## config.mk

```make
export PLATFORM = ihp-sg13g2
export DESIGN_NAME = pipe_sel_adder_flat
export DESIGN_NICKNAME = d
export VERILOG_FILES = /design/src/rtl/pipe_arith_pkg.sv /design/src/rtl/pipe_sel_adder_if.sv /design/src/rtl/pipe_sel_adder_mux_n.sv /design/src/rtl/pipe_sel_adder.sv /design/src/flat_wrapper.sv
export SDC_FILE = /design/constraint.sdc
export NUM_CORES = 1
export LEC_CHECK = 0
export BUFFER_PORTS_ARGS = -buffer_cell sg13g2_buf_4
export CAP_MARGIN = 40
export CORE_UTILIZATION = 45
export DETAILED_ROUTE_END_ITERATION = 16
export PLACE_DENSITY = 0.8
export SLEW_MARGIN = 20
export SYNTH_ARGS = -nofsm -noshare
export SYNTH_HDL_FRONTEND = slang
export SYNTH_SLANG_ARGS = --single-unit
```

## constraint.sdc

```tcl
create_clock -name clk -period 4.43 [get_ports clk]
set_input_delay 0.443 -clock clk [delete_from_list [all_inputs] [get_ports clk]]
set_output_delay 0.443 -clock clk [all_outputs]
set_load 0.005 [all_outputs]
```

## src/rtl/pipe_arith_pkg.sv

```systemverilog
// -----------------------------------------------------------------------------
// pipe_arith_pkg
// Shared constants and helpers for the pipelined select/add datapath.
//   OP_ADD / OP_SUB : encodings of the 'sub' control bit.
//   DEFAULT_WIDTH   : default operand/result width.
//   DEFAULT_NUM_IN  : default number of candidates per select.
//   sel_width()     : ceil(log2(n)) with a floor of 1, used to size and
//                     validate select indices.
// -----------------------------------------------------------------------------
package pipe_arith_pkg;

    localparam logic OP_ADD         = 1'b0;
    localparam logic OP_SUB         = 1'b1;
    localparam int   DEFAULT_WIDTH  = 32;
    localparam int   DEFAULT_NUM_IN = 4;

    // Number of bits needed to index n candidates (at least one bit).
    function automatic int sel_width(input int n);
        int w;
        w = 1;
        while ((1 << w) < n) begin
            w = w + 1;
        end
        return w;
    endfunction

endpackage

```

## src/rtl/pipe_sel_adder_if.sv

```systemverilog
// -----------------------------------------------------------------------------
// pipe_sel_adder_if
// Bundles the operand/control inputs and the elastic result handshake of
// pipe_sel_adder.
//   flush                : kill everything in flight (upstream -> block)
//   in_valid / in_ready  : operation handshake
//   a_data / a_sel       : A candidates (candidate i at [i*WIDTH +: WIDTH]) and index
//   b_data / b_sel       : B candidates and index
//   sub                  : 0 = A+B, 1 = A-B
//   out_valid / out_ready: result handshake
//   out_sum / out_carry  : result; for subtract carry=1 means no borrow
// Modports:
//   master : the environment driving operations and consuming results
//   slave  : the pipe_sel_adder block
// -----------------------------------------------------------------------------
interface pipe_sel_adder_if
    import pipe_arith_pkg::*;
#(
    parameter int WIDTH  = DEFAULT_WIDTH,
    parameter int NUM_IN = DEFAULT_NUM_IN,
    parameter int SEL_W  = 2
) ();

    logic                    flush;
    logic                    in_valid;
    logic                    in_ready;
    logic [NUM_IN*WIDTH-1:0] a_data;
    logic [SEL_W-1:0]        a_sel;
    logic [NUM_IN*WIDTH-1:0] b_data;
    logic [SEL_W-1:0]        b_sel;
    logic                    sub;
    logic                    out_valid;
    logic                    out_ready;
    logic [WIDTH-1:0]        out_sum;
    logic                    out_carry;

    modport master (
        output flush,
        output in_valid,
        input  in_ready,
        output a_data,
        output a_sel,
        output b_data,
        output b_sel,
        output sub,
        input  out_valid,
        output out_ready,
        input  out_sum,
        input  out_carry
    );

    modport slave (
        input  flush,
        input  in_valid,
        output in_ready,
        input  a_data,
        input  a_sel,
        input  b_data,
        input  b_sel,
        input  sub,
        output out_valid,
        input  out_ready,
        output out_sum,
        output out_carry
    );

endinterface

```

## src/rtl/pipe_sel_adder_mux_n.sv

```systemverilog
// -----------------------------------------------------------------------------
// mux_n
// Combinational N-way operand select. An index that does not name a
// candidate (possible when NUM_IN is not a power of two) yields all zeros.
//   data_i : NUM_IN packed candidates, candidate i at [i*WIDTH +: WIDTH]
//   sel_i  : candidate index
//   data_o : selected candidate, or zero when sel_i >= NUM_IN
// -----------------------------------------------------------------------------
module mux_n
    import pipe_arith_pkg::*;
#(
    parameter int WIDTH  = DEFAULT_WIDTH,
    parameter int NUM_IN = DEFAULT_NUM_IN,
    parameter int SEL_W  = 2
) (
    input  logic [NUM_IN*WIDTH-1:0] data_i,
    input  logic [SEL_W-1:0]        sel_i,
    output logic [WIDTH-1:0]        data_o
);

    logic [WIDTH-1:0]  cand [NUM_IN];
    logic [NUM_IN-1:0] hit;

    // One decoded hit per candidate; an out-of-range index matches none of
    // them, which is what produces the all-zero result.
    for (genvar gi = 0; gi < NUM_IN; gi++) begin : g_cand
        assign cand[gi] = data_i[gi*WIDTH +: WIDTH];
        assign hit[gi]  = (sel_i == SEL_W'(gi));
    end

    // AND-OR reduction: hit is at most one-hot, so no priority chain needed.
    always_comb begin
        data_o = '0;
        for (int i = 0; i < NUM_IN; i++) begin
            data_o = data_o | ({WIDTH{hit[i]}} & cand[i]);
        end
    end

endmodule

```

## src/rtl/pipe_sel_adder.sv

```systemverilog
// -----------------------------------------------------------------------------
// pipe_sel_adder
// Two-stage pipelined operand select + add/subtract with an elastic
// valid/ready handshake, stall and flush.
//   S1 registers the selected A, the selected B and the sub bit.
//   S2 registers {carry, sum} = A + (sub ? ~B : B) + sub.
// Ports:
//   clk : rising-edge clock
//   rst : synchronous active-high reset; clears valid bits and all data
//   bus : pipe_sel_adder_if.slave (operands, controls, handshakes, result)
// The interface instance must be built with the same WIDTH/NUM_IN/SEL_W.
// -----------------------------------------------------------------------------
module pipe_sel_adder
    import pipe_arith_pkg::*;
#(
    parameter int WIDTH  = DEFAULT_WIDTH,
    parameter int NUM_IN = DEFAULT_NUM_IN,
    parameter int SEL_W  = 2
) (
    input  logic             clk,
    input  logic             rst,
    pipe_sel_adder_if.slave  bus
);

    // ---------------------------------------------------------------------
    // Elaboration-time parameter checks
    // ---------------------------------------------------------------------
    if (SEL_W != sel_width(NUM_IN)) begin : g_bad_sel_w
        $error("pipe_sel_adder: SEL_W must equal clog2(NUM_IN)");
    end
    if (WIDTH < 2) begin : g_bad_width
        $error("pipe_sel_adder: WIDTH must be at least 2");
    end
    if (NUM_IN < 2) begin : g_bad_num_in
        $error("pipe_sel_adder: NUM_IN must be at least 2");
    end

    // ---------------------------------------------------------------------
    // Operand selection
    // ---------------------------------------------------------------------
    logic [WIDTH-1:0] a_pick;
    logic [WIDTH-1:0] b_pick;

    mux_n #(
        .WIDTH  (WIDTH),
        .NUM_IN (NUM_IN),
        .SEL_W  (SEL_W)
    ) u_mux_a (
        .data_i (bus.a_data),
        .sel_i  (bus.a_sel),
        .data_o (a_pick)
    );

    mux_n #(
        .WIDTH  (WIDTH),
        .NUM_IN (NUM_IN),
        .SEL_W  (SEL_W)
    ) u_mux_b (
        .data_i (bus.b_data),
        .sel_i  (bus.b_sel),
        .data_o (b_pick)
    );

    // ---------------------------------------------------------------------
    // Pipeline state
    // ---------------------------------------------------------------------
    logic             s1_valid_q, s1_valid_d;
    logic [WIDTH-1:0] s1_a_q,     s1_a_d;
    logic [WIDTH-1:0] s1_b_q,     s1_b_d;
    logic             s1_sub_q,   s1_sub_d;
    logic             s2_valid_q, s2_valid_d;
    logic [WIDTH-1:0] s2_sum_q,   s2_sum_d;
    logic             s2_carry_q, s2_carry_d;

    // ---------------------------------------------------------------------
    // Handshake
    // ---------------------------------------------------------------------
    logic s1_load;
    logic s2_load;
    logic in_ready_int;

    // S2 can take S1's operation when it is empty or is emptying this cycle.
    assign s2_load      = s1_valid_q & (~s2_valid_q | bus.out_ready);
    // Depends on out_ready (through s2_load) so a full pipe restarts without
    // a bubble; deliberately independent of in_valid.
    assign in_ready_int = ~bus.flush & (~s1_valid_q | s2_load);
    assign s1_load      = bus.in_valid & in_ready_int;

    // ---------------------------------------------------------------------
    // Add/subtract at WIDTH+1 bits; subtract is A + ~B + 1 so the carry-out
    // reads as "no borrow".
    // ---------------------------------------------------------------------
    logic [WIDTH-1:0] b_eff;
    logic [WIDTH:0]   add_res;

    assign b_eff   = (s1_sub_q == OP_SUB) ? ~s1_b_q : s1_b_q;
    assign add_res = {1'b0, s1_a_q} + {1'b0, b_eff} + {{WIDTH{1'b0}}, s1_sub_q};

    // ---------------------------------------------------------------------
    // Next-state
    // ---------------------------------------------------------------------
    always_comb begin
        s1_valid_d = s1_load | (s1_valid_q & ~s2_load);
        s2_valid_d = s2_load | (s2_valid_q & ~bus.out_ready);
        s1_a_d     = s1_a_q;
        s1_b_d     = s1_b_q;
        s1_sub_d   = s1_sub_q;
        s2_sum_d   = s2_sum_q;
        s2_carry_d = s2_carry_q;

        // Flush only kills the valid bits; data registers keep moving on
        // their own load conditions and are simply ignored afterwards.
        if (bus.flush) begin
            s1_valid_d = 1'b0;
            s2_valid_d = 1'b0;
        end

        if (s1_load) begin
            s1_a_d   = a_pick;
            s1_b_d   = b_pick;
            s1_sub_d = bus.sub;
        end

        if (s2_load) begin
            s2_sum_d   = add_res[WIDTH-1:0];
            s2_carry_d = add_res[WIDTH];
        end
    end

    // ---------------------------------------------------------------------
    // Registers: reset clears everything and overrides flush/handshake.
    // ---------------------------------------------------------------------
    always_ff @(posedge clk) begin
        if (rst) begin
            s1_valid_q <= 1'b0;
            s1_a_q     <= '0;
            s1_b_q     <= '0;
            s1_sub_q   <= 1'b0;
            s2_valid_q <= 1'b0;
            s2_sum_q   <= '0;
            s2_carry_q <= 1'b0;
        end else begin
            s1_valid_q <= s1_valid_d;
            s1_a_q     <= s1_a_d;
            s1_b_q     <= s1_b_d;
            s1_sub_q   <= s1_sub_d;
            s2_valid_q <= s2_valid_d;
            s2_sum_q   <= s2_sum_d;
            s2_carry_q <= s2_carry_d;
        end
    end

    // ---------------------------------------------------------------------
    // Outputs
    // ---------------------------------------------------------------------
    assign bus.in_ready  = in_ready_int;
    assign bus.out_valid = s2_valid_q;
    assign bus.out_sum   = s2_sum_q;
    assign bus.out_carry = s2_carry_q;

endmodule

```

## src/flat_wrapper.sv

```systemverilog
// flat-port wrapper written by rule: the top's interface ports become plain ports
module pipe_sel_adder_flat import pipe_arith_pkg::*;
#(
    parameter int WIDTH  = DEFAULT_WIDTH,
    parameter int NUM_IN = DEFAULT_NUM_IN,
    parameter int SEL_W  = 2
)
  (clk, rst, bus_flush, bus_in_valid, bus_in_ready, bus_a_data, bus_a_sel, bus_b_data, bus_b_sel, bus_sub, bus_out_valid, bus_out_ready, bus_out_sum, bus_out_carry);
  pipe_sel_adder_if #(.WIDTH(WIDTH), .NUM_IN(NUM_IN), .SEL_W(SEL_W)) bus_i ();
  input  logic clk;
  input  logic rst;
  input wire logic [$bits(bus_i.flush)-1:0] bus_flush;
  input wire logic [$bits(bus_i.in_valid)-1:0] bus_in_valid;
  output wire logic [$bits(bus_i.in_ready)-1:0] bus_in_ready;
  input wire logic [$bits(bus_i.a_data)-1:0] bus_a_data;
  input wire logic [$bits(bus_i.a_sel)-1:0] bus_a_sel;
  input wire logic [$bits(bus_i.b_data)-1:0] bus_b_data;
  input wire logic [$bits(bus_i.b_sel)-1:0] bus_b_sel;
  input wire logic [$bits(bus_i.sub)-1:0] bus_sub;
  output wire logic [$bits(bus_i.out_valid)-1:0] bus_out_valid;
  input wire logic [$bits(bus_i.out_ready)-1:0] bus_out_ready;
  output wire logic [$bits(bus_i.out_sum)-1:0] bus_out_sum;
  output wire logic [$bits(bus_i.out_carry)-1:0] bus_out_carry;
  assign bus_i.flush = bus_flush;
  assign bus_i.in_valid = bus_in_valid;
  assign bus_in_ready = bus_i.in_ready;
  assign bus_i.a_data = bus_a_data;
  assign bus_i.a_sel = bus_a_sel;
  assign bus_i.b_data = bus_b_data;
  assign bus_i.b_sel = bus_b_sel;
  assign bus_i.sub = bus_sub;
  assign bus_out_valid = bus_i.out_valid;
  assign bus_i.out_ready = bus_out_ready;
  assign bus_out_sum = bus_i.out_sum;
  assign bus_out_carry = bus_i.out_carry;
  pipe_sel_adder #(.WIDTH(WIDTH), .NUM_IN(NUM_IN), .SEL_W(SEL_W)) u_core (.clk(clk), .rst(rst), .bus(bus_i));
endmodule
```

==> results of run 1 <==
through the flow:
stage / area [µm²] / hold slack, ps / utilization, % / power [mW]
2_1_floorplan: 17200 / 270 / - / 1.62
4_1_cts: 22000 / 265 / 60.8 / 2.66
6_report: 22000 / 288 / 60.8 / 2.64
3_3_place_gp: 21200 / 283 / 58.6 / 1.81
5_1_grt: 22000 / 258 / 60.8 / 2.75
3_5_place_dp: 21200 / 292 / 58.6 / 1.82
final timing paths:
kind	startpoint	to	slack (ps)	cells past startpoint
worst min register to register	u_core.bus.out_sum[28]	u_core.bus.out_sum[28]	300	2
worst max-delay path	u_core.s1_sub_q	u_core.bus.out_sum[30]	1920	13
worst min-delay path	bus_flush	u_core.bus.out_valid	290	2
worst max register to register	u_core.s1_sub_q	u_core.bus.out_sum[30]	1920	13
power breakdown:
part | internal [mW] | switching (mW)
clock network | 0.549 | 0.281
registers | 1.28 | 0.0354
logic | 0.289 | 0.214
cell usage in the layout, fill, tap and decap left out, drive strengths merged, types with 27 or more instances in the layout:
cell type and count:
a21oi 143, buf 415, dfrbpq 100, inv 43
mux4 64, nand2 206, nand2b 27, nor2 73
nor2b 30, nor3 27, o21ai 65, tiehi 100
xnor2 56, xor2 31
cell type report:
class	instances	area, µm²
Clock buffer	17	749
Clock inverter	12	65.3
Fill cell	1881	14100
Inverter	31	171
Multi-Input combinational cell	884	10300
Sequential cell	100	4900
Tie cell	100	726
Timing Repair Buffer	398	5070
per-layer routing:
layer   global-route usage, %  part of all wire, %  vias up
Metal5                      0                 0.14        -
Metal4                 0.0512                  2.0        6
Metal3                   18.6                   50      144
Metal2                   23.5                   48     3914
Metal1                      -                    -     4780
logic make-up after synthesis:
family	count (synthesis)	synth area share (%)
other	1	0.0440
AO/OA/AOI/OAI	257	15.3
XOR/XNOR	87	7.65
buffers and inverters	153	7.90
AND/OR/NAND/NOR	464	23.3
multiplexers	76	16.1
flip-flops	100	29.7
registers in the layout, summed over array words and instances (netlist names):
signal	flops
u_core.s1_sub_q	1
u_core.bus.out_sum	32
u_core.bus.out_valid	1
u_core.bus.out_carry	1
u_core.s1_b_q	32
u_core.s1_valid_q	1
u_core.s1_a_q	32
worst reg2reg max path, stage by stage (launching register included):
cell and delay, ps:
dfrbpq_1 250, buf_1 190, buf_1 190, buf_1 170, xor2_1 190, and2_1 150
nor4_2 50, a221oi_1 310, o21ai_1 300, a21oi_2 150, nand3_1 110, and3_2 130
xnor2_1 90, o21ai_1 80
==> metrics.sh, run 1 <==
RUN_STATUS='finished with violations'
FAILING_CHECKS='max-fanout violations'
WORST_PATH_MAX_DELAY_CELL='a221oi_1'
DETAILROUTE.WIRELENGTH.METAL4_UM=797
PLACEMENT.SETUP.WORST_SLACK_PS=1970
FINALCRITPERIODSHARE_PCT=56.6
GP_CONGESTION=0.641
FINALCRITICALPERIOD_PS=2510
CLOCK_TREE.BUFFER_DEPTH=2
WORSTSKEWPAIRLATENCY_PS=310
CRITICAL-PATH-TOP-DELAY-FAMILY='compound AO/OA/AOI/OAI gates'
CTS_TREE='done'
WORST-PATH-MAX-FANOUT=8
DRV_FANOUT=1
LAYOUT-AREA-OVERHEAD-VS-SYNTH_PCT=33.1
CELLPOWERDENSITY_nW_PER_UM2=120
IR_DROP_V=0.00427
SETUP.WORST_PATH.END_CLASS='flop'
SYN-INSTANCE-COUNT=1138
DRIVE_ABOVE_1_SHARE_PCT=21.1
CTS-ROOT-BUF='buf_8'
CRITICAL_PATH.N_BUFFERS_INVERTERS=3
SYNTH.CELLS.MOST_FREQUENT='205 x nand2_1, 140 x a21oi_1, 100 x dfrbpq_1, 93 x buf_1, 73 x nor2_1'
SEQUENTIAL_CELL_AREA_FRACTION_IN_THE_YOSYS_REPORT_PCT=29.7
GRT_SETUP_UNREPAIRED='false'
ROUTED_WL_UM=40700
FINAL-HOLD-VIOLATION-COUNT=0
REPORT.FINAL.SLEW_VIOL_COUNT=0
SYNTH_MOST_COMMON_CELL='nand2_1'
TRITONCTS.NUM_BUFFERS=17
IO-PIN-COUNT=301
HTREEDEPTH=4
FLOORPLAN.DIE.WIDTH_UM=227
PATH_CLASS='flop to flop'
MIN-DELAY-PATH-CLASS='input port to flop'
TIMING.FINAL.WS_SETUP_PS=1920
WORSTPATHCELLLIST='buf_1 -> buf_1 -> buf_1 -> xor2_1 -> and2_1 -> nor4_2 -> a221oi_1 -> o21ai_1 -> a21oi_2 -> nand3_1 -> and3_2 -> xnor2_1 -> o21ai_1'
CP_MAX_STAGE_DELAY_PS=310
FIRST_ITER_VIOLATIONS=543
CTS_HOLD_BUFFERS=0
FIRST_PASS_DRT_ITERATIONS=5
LAYOUTNONFILLERINSTCOUNT=1542
INITIAL_UTIL_PCT=45.7
SYN_AVG_CELL_AREA_UM2=14.5
POSTROUTEANTENNANETS=0
CELL_COUNT_POST_PLACEMENT=1513
PORT_BUFFERS=300
AREA_ENCLOSED_BY_THE_DIE_BOUNDARY_UM2=51300
POST_DR_VIAS_CELL=5.74
FINALSETUPVIOLATIONS=0
DIE_H_UM=227
MAX-CAP-VIOLATIONS=0
DR_TOTAL_VIAS=8844
RELSLEWSLACK_PCT=84.8
DP_HPWL_UM=35100
FIRST_PASS_GRT_WIRE_LENGTH_UM=61900
SYNTH-WARNING-COUNT=1
CLK_TRANSITION_REPORTED_PATHS_PS=30
YOSYSUNIQUECELLTYPES=38
SYNTH_TOP_CELLS_BY_AREA='dfrbpq_1 30%, mux4_1 15%, nand2_1 9.0%'
CLOCK-SKEW-FINAL_PS=10.8
PER_CELL_ROUTED_WIRE_LENGTH_UM=26.4
GRT_PASS1_VIAS=9314
NETLIST_AREA_UM2=16500
FLOORPLAN.ROWS=50
FIN_TNS_SETUP_PS=0
GRT_START_MAX_NET_PINS=17
NETLIST.AREA_LEADER.SHARE_PCT=29.7
GRTUSAGETOTAL_PCT=10.4
NUMBER_OF_ANTENNA_VIOLATIONS_AT_THE_FIRST_CHECK_IN_GLOBAL_ROUTING=0
POSTCTSSETUPREPAIRBUFS=0
CTS_NUM_SINKS=100
PATH_COMMON_CELL='buf_1'
YOSYSTOPAREACELL='dfrbpq_1'
STATIC_LEAKAGE_nW=1040
YS_DOMINANT_REG_CELL='dfrbpq_1'
GRT-OVFL-TOTAL=0
ROUTED-WL-METAL3_UM=20400
MAX_FREQ_GHz=0.399
TIMING_WORST_SLEW_PIN_VALUE_PS=381
TIMING.CRITICAL_PATH.REQUIRED_PS=4600
ANTENNA_CELLS_INSERTED=0
ELEMENT_TYPE_AT_THE_CRITICAL_PATH_START='flop'
YS_FF_LATCH=100
FIN_NETS=1798
FLOORPLAN.CORE_AREA_UM2=36100
DATA_ARRIVAL_AT_THE_ENDPOINT_OF_THE_CRITICAL_PATH_PS=2670
TAPCELLCOUNT=0
DR_DRC_COUNT=0
METAL2WIRELENGTH_UM=19500
CTS-RESIZED-GATES=0
Note: power is estimated with default switching activity, not from simulation.
==> run 2, diff against run 1 <==
==> constraint.sdc (replaced) <==
create_clock -name clk -period 2.6 [get_ports clk]
set_input_delay 0.26 -clock clk [delete_from_list [all_inputs] [get_ports clk]]
set_output_delay 0.26 -clock clk [all_outputs]
set_load 0.005 [all_outputs]
==> run 2 against run 1 <==
The run still ends with max-fanout violations unresolved. Global-route usage up 0.41 points. Sequential power up 70%. Cell count up 0.19%. Hold slack worse by 200 ps. Clock skew up 8.5 ps. First-iteration DRC count down 11%. Critical path depth up 1. Largest cell class unchanged.
==> metrics.sh, run 2 (synthesized netlist as in run 1, its figures left out) <==
PATH_CLASS='flop to flop'
PORT_BUFFERS=300
ELEMENT_TYPE_AT_THE_CRITICAL_PATH_START='flop'
WORSTSKEWPAIRLATENCY_PS=310
FINALCRITICALPERIOD_PS=2280
IR_DROP_V=0.0138
POSTROUTEANTENNANETS=0
GP_CONGESTION=0.639
CLOCK_TREE.BUFFER_DEPTH=2
COMB_POWER_SHARE_PCT=19.1
POSTCTSSETUPREPAIRBUFS=0
CTS-ROOT-BUF='buf_8'
TIMING_WORST_SLEW_PIN_VALUE_PS=400
DRV_FANOUT=1
GRT_SETUP_UNREPAIRED='false'
P_SW_mW=0.927
PER_CELL_ROUTED_WIRE_LENGTH_UM=27.2
DRIVE_ABOVE_1_SHARE_PCT=21.3
FIRST_PASS_GRT_WIRE_LENGTH_UM=64600
AREA_ENCLOSED_BY_THE_DIE_BOUNDARY_UM2=51300
FIN_NETS=1801
DATA_ARRIVAL_AT_THE_ENDPOINT_OF_THE_CRITICAL_PATH_PS=2460
TRITONCTS.NUM_BUFFERS=17
SWITCHING_POWER_SHARE_OF_THE_TOTAL_PCT=20.4
WORST-PATH-MAX-FANOUT=8
ANTENNA_CELLS_INSERTED=0
MAX-CAP-VIOLATIONS=0
NUMBER_OF_ANTENNA_VIOLATIONS_AT_THE_FIRST_CHECK_IN_GLOBAL_ROUTING=0
FAILING_CHECKS='max-fanout violations'
FIN_TNS_SETUP_PS=0
LAYOUT_COMMONEST_CELL='buf_4'
ROUTED_WL_UM=42000
DP_HPWL_UM=35900
FINAL_INSTANCE_AREA_UM2=22000
POST_DR_VIAS_CELL=5.80
POWER_FRAC_SEQ_PCT=49.3
STATIC_LEAKAGE_nW=1020
HTREEDEPTH=4
CLK_TRANSITION_REPORTED_PATHS_PS=30
FINALCRITPERIODSHARE_PCT=87.8
CLOCK-SKEW-FINAL_PS=19.2
FLOORPLAN.CORE_AREA_UM2=36100
FIRST_PASS_DRT_ITERATIONS=5
TIMING.CRITICAL_PATH.REQUIRED_PS=2780
INTERNAL_POWER_mW=3.60
SETUP.WORST_PATH.END_CLASS='flop'
MOST_FREQUENT_CELLS_IN_THE_LAYOUT='300 x buf_4, 205 x nand2_1, 140 x a21oi_1, 100 x dfrbpq_1, 100 x tiehi'
FINALSETUPVIOLATIONS=0
GRT_PASS1_VIAS=9511
CTS-RESIZED-GATES=0
FLOORPLAN.ROWS=50
CLOCK_POWER_SHARE_PCT=31.6
DR_DRC_COUNT=0
PLACEMENT.SETUP.WORST_SLACK_PS=343
FILLERS=1993
CELLPOWERDENSITY_nW_PER_UM2=206
DR_TOTAL_VIAS=8965
TAPCELLCOUNT=0
INITIAL_UTIL_PCT=45.7
DIE_H_UM=227
RUN_STATUS='finished with violations'
CTS_HOLD_BUFFERS=0
PLACEMENT.CELL_AREA_UM2=21200
CELL_COUNT_POST_PLACEMENT=1516
MIN-DELAY-PATH-CLASS='input port to flop'
CTS_NUM_SINKS=100
FIRST_ITER_VIOLATIONS=484
GRT-OVFL-TOTAL=0
MAX_FREQ_GHz=0.438
GRTUSAGETOTAL_PCT=10.8
TIMING.FINAL.WS_SETUP_PS=317
FLOORPLAN.DIE.WIDTH_UM=227
LAYOUTNONFILLERINSTCOUNT=1545
IO-PIN-COUNT=301
GRT_START_MAX_NET_PINS=17
RELSLEWSLACK_PCT=84.0
LAYOUT-AREA-OVERHEAD-VS-SYNTH_PCT=33.3
REPORT.FINAL.SLEW_VIOL_COUNT=0
TIMING.HOLD.WS_PS=92.7
FINAL-HOLD-VIOLATION-COUNT=0
CTS_TREE='done'
run 2: cell types whose count changed in the layout (fill, tap and decap cells not counted), sizes merged:
cell | previous run | this run
buf | 415 | 418
run 2: power groups by stage:
stage / Combinational, mW / Sequential (mW) / Clock, mW
after CTS: 0.860 / 2.23 / 1.46
after global placement: 0.837 / 2.25 / 0
final: 0.864 / 2.23 / 1.43
after global routing: 0.941 / 2.24 / 1.52
after detailed placement: 0.857 / 2.25 / 0
after floorplan: 0.560 / 2.21 / 0
run 2: layout make-up:
| cell class | count | area, µm² | share of cell area [%] |
|---|---|---|---|
| multi-input combinational | 884 | 10300 | 46.8 |
| inverter | 31 | 171 | 0.775 |
| sequential | 100 | 4900 | 22.3 |
| clock inverter | 12 | 65.3 | 0.297 |
| timing repair buffer | 401 | 5090 | 23.2 |
| tie | 100 | 726 | 3.30 |
| clock buffer | 17 | 749 | 3.41 |
run 2: worst paths after layout:
check	from	end	slack [ps]	cells after the start
worst max-delay path	u_core.s1_sub_q	u_core.bus.out_sum[30]	320	14
worst min-delay path	bus_flush	u_core.bus.out_valid	90	2
worst max register to register	u_core.s1_sub_q	u_core.bus.out_sum[30]	320	14
worst min register to register	u_core.bus.out_sum[29]	u_core.bus.out_sum[29]	290	2
run 2: critical path, stage by stage (launching register included):
cell and delay, ps:
dfrbpq_1 250, buf_2 170, buf_2 140, buf_1 180, xor2_1 200, xnor2_1 150
nand2_1 80, a221oi_1 50, nand3b_1 170, nor4_1 240, a21oi_2 140, nand3_1 80
and3_2 160, xnor2_1 80, o21ai_1 80
run 2: per-stage QoR:
stage | total power [mW] | util [%]
floorplan | 2.77 | -
global placement | 3.09 | 58.7
detailed placement | 3.11 | 58.7
CTS | 4.55 | 60.9
global route | 4.70 | 60.9
finish | 4.53 | 60.9
run 2: routing by layer:
| metal | vias up | GRT usage [%] | routed length, µm |
|---|---|---|---|
| Metal1 | 4783 | - | - |
| Metal2 | 4030 | 24.4 | 20100 |
| Metal3 | 149 | 19.4 | 21200 |
| Metal4 | 3 | 0.0427 | 726 |
| Metal5 | - | 0 | 24 |
==> run 3, diff against run 2 <==
--- a/config.mk
+++ b/config.mk
@@ -9,7 +9,7 @@
 export CAP_MARGIN = 40
 export CORE_UTILIZATION = 45
 export DETAILED_ROUTE_END_ITERATION = 16
-export PLACE_DENSITY = 0.8
+export PLACE_DENSITY = 0.7
 export SLEW_MARGIN = 20
 export SYNTH_ARGS = -nofsm -noshare
 export SYNTH_HDL_FRONTEND = slang
==> run 3 against run 2 <==
The flow still finishes with violations (max-fanout violations). Core utilization hardly changed. Sequential power hardly changed. Hold slack better by 7.0 ps. Wire length is 0.83% lower. Via count is 1.6% lower. Flip-flop and latch count stayed put. Critical path depth is 1 lower. Die area stayed put. Cell count is 0.13% higher. First-iteration DRC count is 19% lower. Clock power hardly changed. Global-route usage is 0.077 points lower. Critical path type unchanged. Critical endpoint unchanged. Largest cell class unchanged. Largest power group unchanged.
==> metrics.sh, run 3 (synthesized netlist as in run 1, its figures left out) <==
RUN_STATUS='finished with violations'
FAILING_CHECKS='max-fanout violations'
WORSTPATHCELLLIST='buf_2 -> buf_1 -> nor2b_1 -> a22oi_1 -> nor2b_1 -> nor2_1 -> a221oi_1 -> o21ai_1 -> a21oi_2 -> nand3_1 -> and3_2 -> xnor2_1 -> o21ai_1'
TIMING.CRITICAL_PATH.REQUIRED_PS=2770
POST_DR_VIAS_CELL=5.70
TAPCELLCOUNT=0
LAYOUT_COMMONEST_CELL='buf_4'
DIE_H_UM=227
INITIAL_UTIL_PCT=45.7
MIN-DELAY-PATH-CLASS='input port to flop'
FIRST_PASS_GRT_WIRE_LENGTH_UM=63700
GRT_START_MAX_NET_PINS=17
IR_DROP_V=0.00566
CLOCK_TREE.BUFFER_DEPTH=2
FIN_NETS=1803
MAX-CAP-VIOLATIONS=0
DR_DRC_COUNT=0
GRT-OVFL-TOTAL=0
IO-PIN-COUNT=301
CTS-RESIZED-GATES=0
CTS_HOLD_BUFFERS=0
WORST-PATH-MAX-FANOUT=8
HOLD_DEPTH=2
DP_HPWL_UM=35700
FLOORPLAN.ROWS=50
MAX_FREQ_GHz=0.426
AREA_ENCLOSED_BY_THE_DIE_BOUNDARY_UM2=51300
ANTENNA_CELLS_INSERTED=0
RELSLEWSLACK_PCT=84.4
CLK_TRANSITION_REPORTED_PATHS_PS=30
DRV_FANOUT=1
TIMING.REG2REG.SETUP_SLACK_PS=250
GP_CONGESTION=0.627
FINALCRITICALPERIOD_PS=2350
HOLD_PATH.STARTPOINT='bus_flush'
GRTUSAGETOTAL_PCT=10.8
DRIVE_ABOVE_1_SHARE_PCT=21.1
POSTCTSSETUPREPAIRBUFS=0
POWER.TOTAL_mW=4.52
CP_MAX_STAGE_DELAY_PS=340
WORST_PATH_MAX_DELAY_CELL='a221oi_1'
FIN_TNS_SETUP_PS=0
STATIC_LEAKAGE_nW=1030
WORST-R2R-CELL-COUNT=13
CELLPOWERDENSITY_nW_PER_UM2=205
MOST_FREQUENT_CELLS_IN_THE_LAYOUT='300 x buf_4, 205 x nand2_1, 140 x a21oi_1, 101 x buf_1'
REPORT.FINAL.SLEW_VIOL_COUNT=0
CTS_NUM_SINKS=100
FILLERS=1934
DR_TOTAL_VIAS=8822
CTS-ROOT-BUF='buf_8'
GRT_PASS1_VIAS=9498
TRITONCTS.NUM_BUFFERS=17
CLOCK-SKEW-FINAL_PS=7.61
R2R_START='u_core.s1_sub_q'
FIRST_ITER_VIOLATIONS=390
CTS_TREE='done'
TIMING_WORST_SLEW_PIN_VALUE_PS=391
FINALCRITPERIODSHARE_PCT=90.2
GRT_SETUP_UNREPAIRED='false'
NUMBER_OF_ANTENNA_VIOLATIONS_AT_THE_FIRST_CHECK_IN_GLOBAL_ROUTING=0
LAYOUT-AREA-OVERHEAD-VS-SYNTH_PCT=33.4
REG2REG_TO='u_core.bus.out_sum[30]'
POSTROUTEANTENNANETS=0
ROUTED_WL_UM=41700
FINALSETUPVIOLATIONS=0
FLOORPLAN.DIE.WIDTH_UM=227
PORT_BUFFERS=300
PER_CELL_ROUTED_WIRE_LENGTH_UM=26.9
SETUP.WORST_PATH.END_CLASS='flop'
WORSTSKEWPAIRLATENCY_PS=310
HOLD-PATH-ENDPOINT='u_core.bus.out_valid'
HTREEDEPTH=4
FLOORPLAN.CORE_AREA_UM2=36100
ELEMENT_TYPE_AT_THE_CRITICAL_PATH_START='flop'
DATA_ARRIVAL_AT_THE_ENDPOINT_OF_THE_CRITICAL_PATH_PS=2510
FIRST_PASS_DRT_ITERATIONS=4
FINAL-HOLD-VIOLATION-COUNT=0
PATH_CLASS='flop to flop'
## run 3: changes by cell type in the layout (fill, tap and decap cells not counted)
cell and delta:
buf_2 -2, buf_1 +4
## run 3: worst max path at each step
stage / start / to / slack, ps / cells past startpoint
2_1_floorplan: u_core.s1_b_q[0] / u_core.bus.out_sum[30] / 750 / 13
6_report: u_core.s1_sub_q / u_core.bus.out_sum[30] / 250 / 13
3_5_place_dp: u_core.s1_sub_q / u_core.bus.out_sum[30] / 310 / 13
4_1_cts: u_core.s1_sub_q / u_core.bus.out_sum[30] / 310 / 13
5_1_grt: u_core.s1_sub_q / u_core.bus.out_sum[31] / 90 / 13
3_3_place_gp: u_core.s1_sub_q / u_core.bus.out_carry / 370 / 13
## run 3: power breakdown
group	total, mW	switching [mW]	internal (mW)
clock	1.43	0.490	0.936
sequential	2.23	0.0595	2.17
combinational	0.860	0.367	0.493
## run 3: metrics by stage
stage	area [µm²]	setup slack, ps	utilization (%)	hold slack (ps)	std cells
2_1_floorplan	17200	748	-	270	1237
3_3_place_gp	21200	374	58.7	279	1518
3_5_place_dp	21200	311	58.7	281	1518
4_1_cts	22000	308	61.0	79.3	1547
5_1_grt	22000	87.2	61.0	70.5	1547
6_report	22000	254	61.0	99.8	1547
## run 3: worst max-delay path: cells and delay by family (launching register included)
kind                      cells  cell delay [ps]
and+or+nand+nor               5              600
buffers and inverters         2              310
DFF                           1              260
xor gates and xnor gates      1              100
AOI/OAI and AO/OA             5              950
## run 3: final cells by class
class,count,area [µm²],area share (%)
inverters,31,171,0.775
flip-flops and latches,100,4900,22.3
repair buffers,403,5110,23.2
multi-input cells,884,10300,46.8
clock inverters,12,65.3,0.297
clock buffers,17,749,3.40
tie cells,100,726,3.30
## run 3: per-layer routing
layer / routed length, µm / global-route usage [%] / up-vias
Metal5: 0 / 0 / -
Metal1: - / - / 4794
Metal4: 363 / 0 / 0
Metal2: 19800 / 23.3 / 3951
Metal3: 21600 / 20.0 / 77
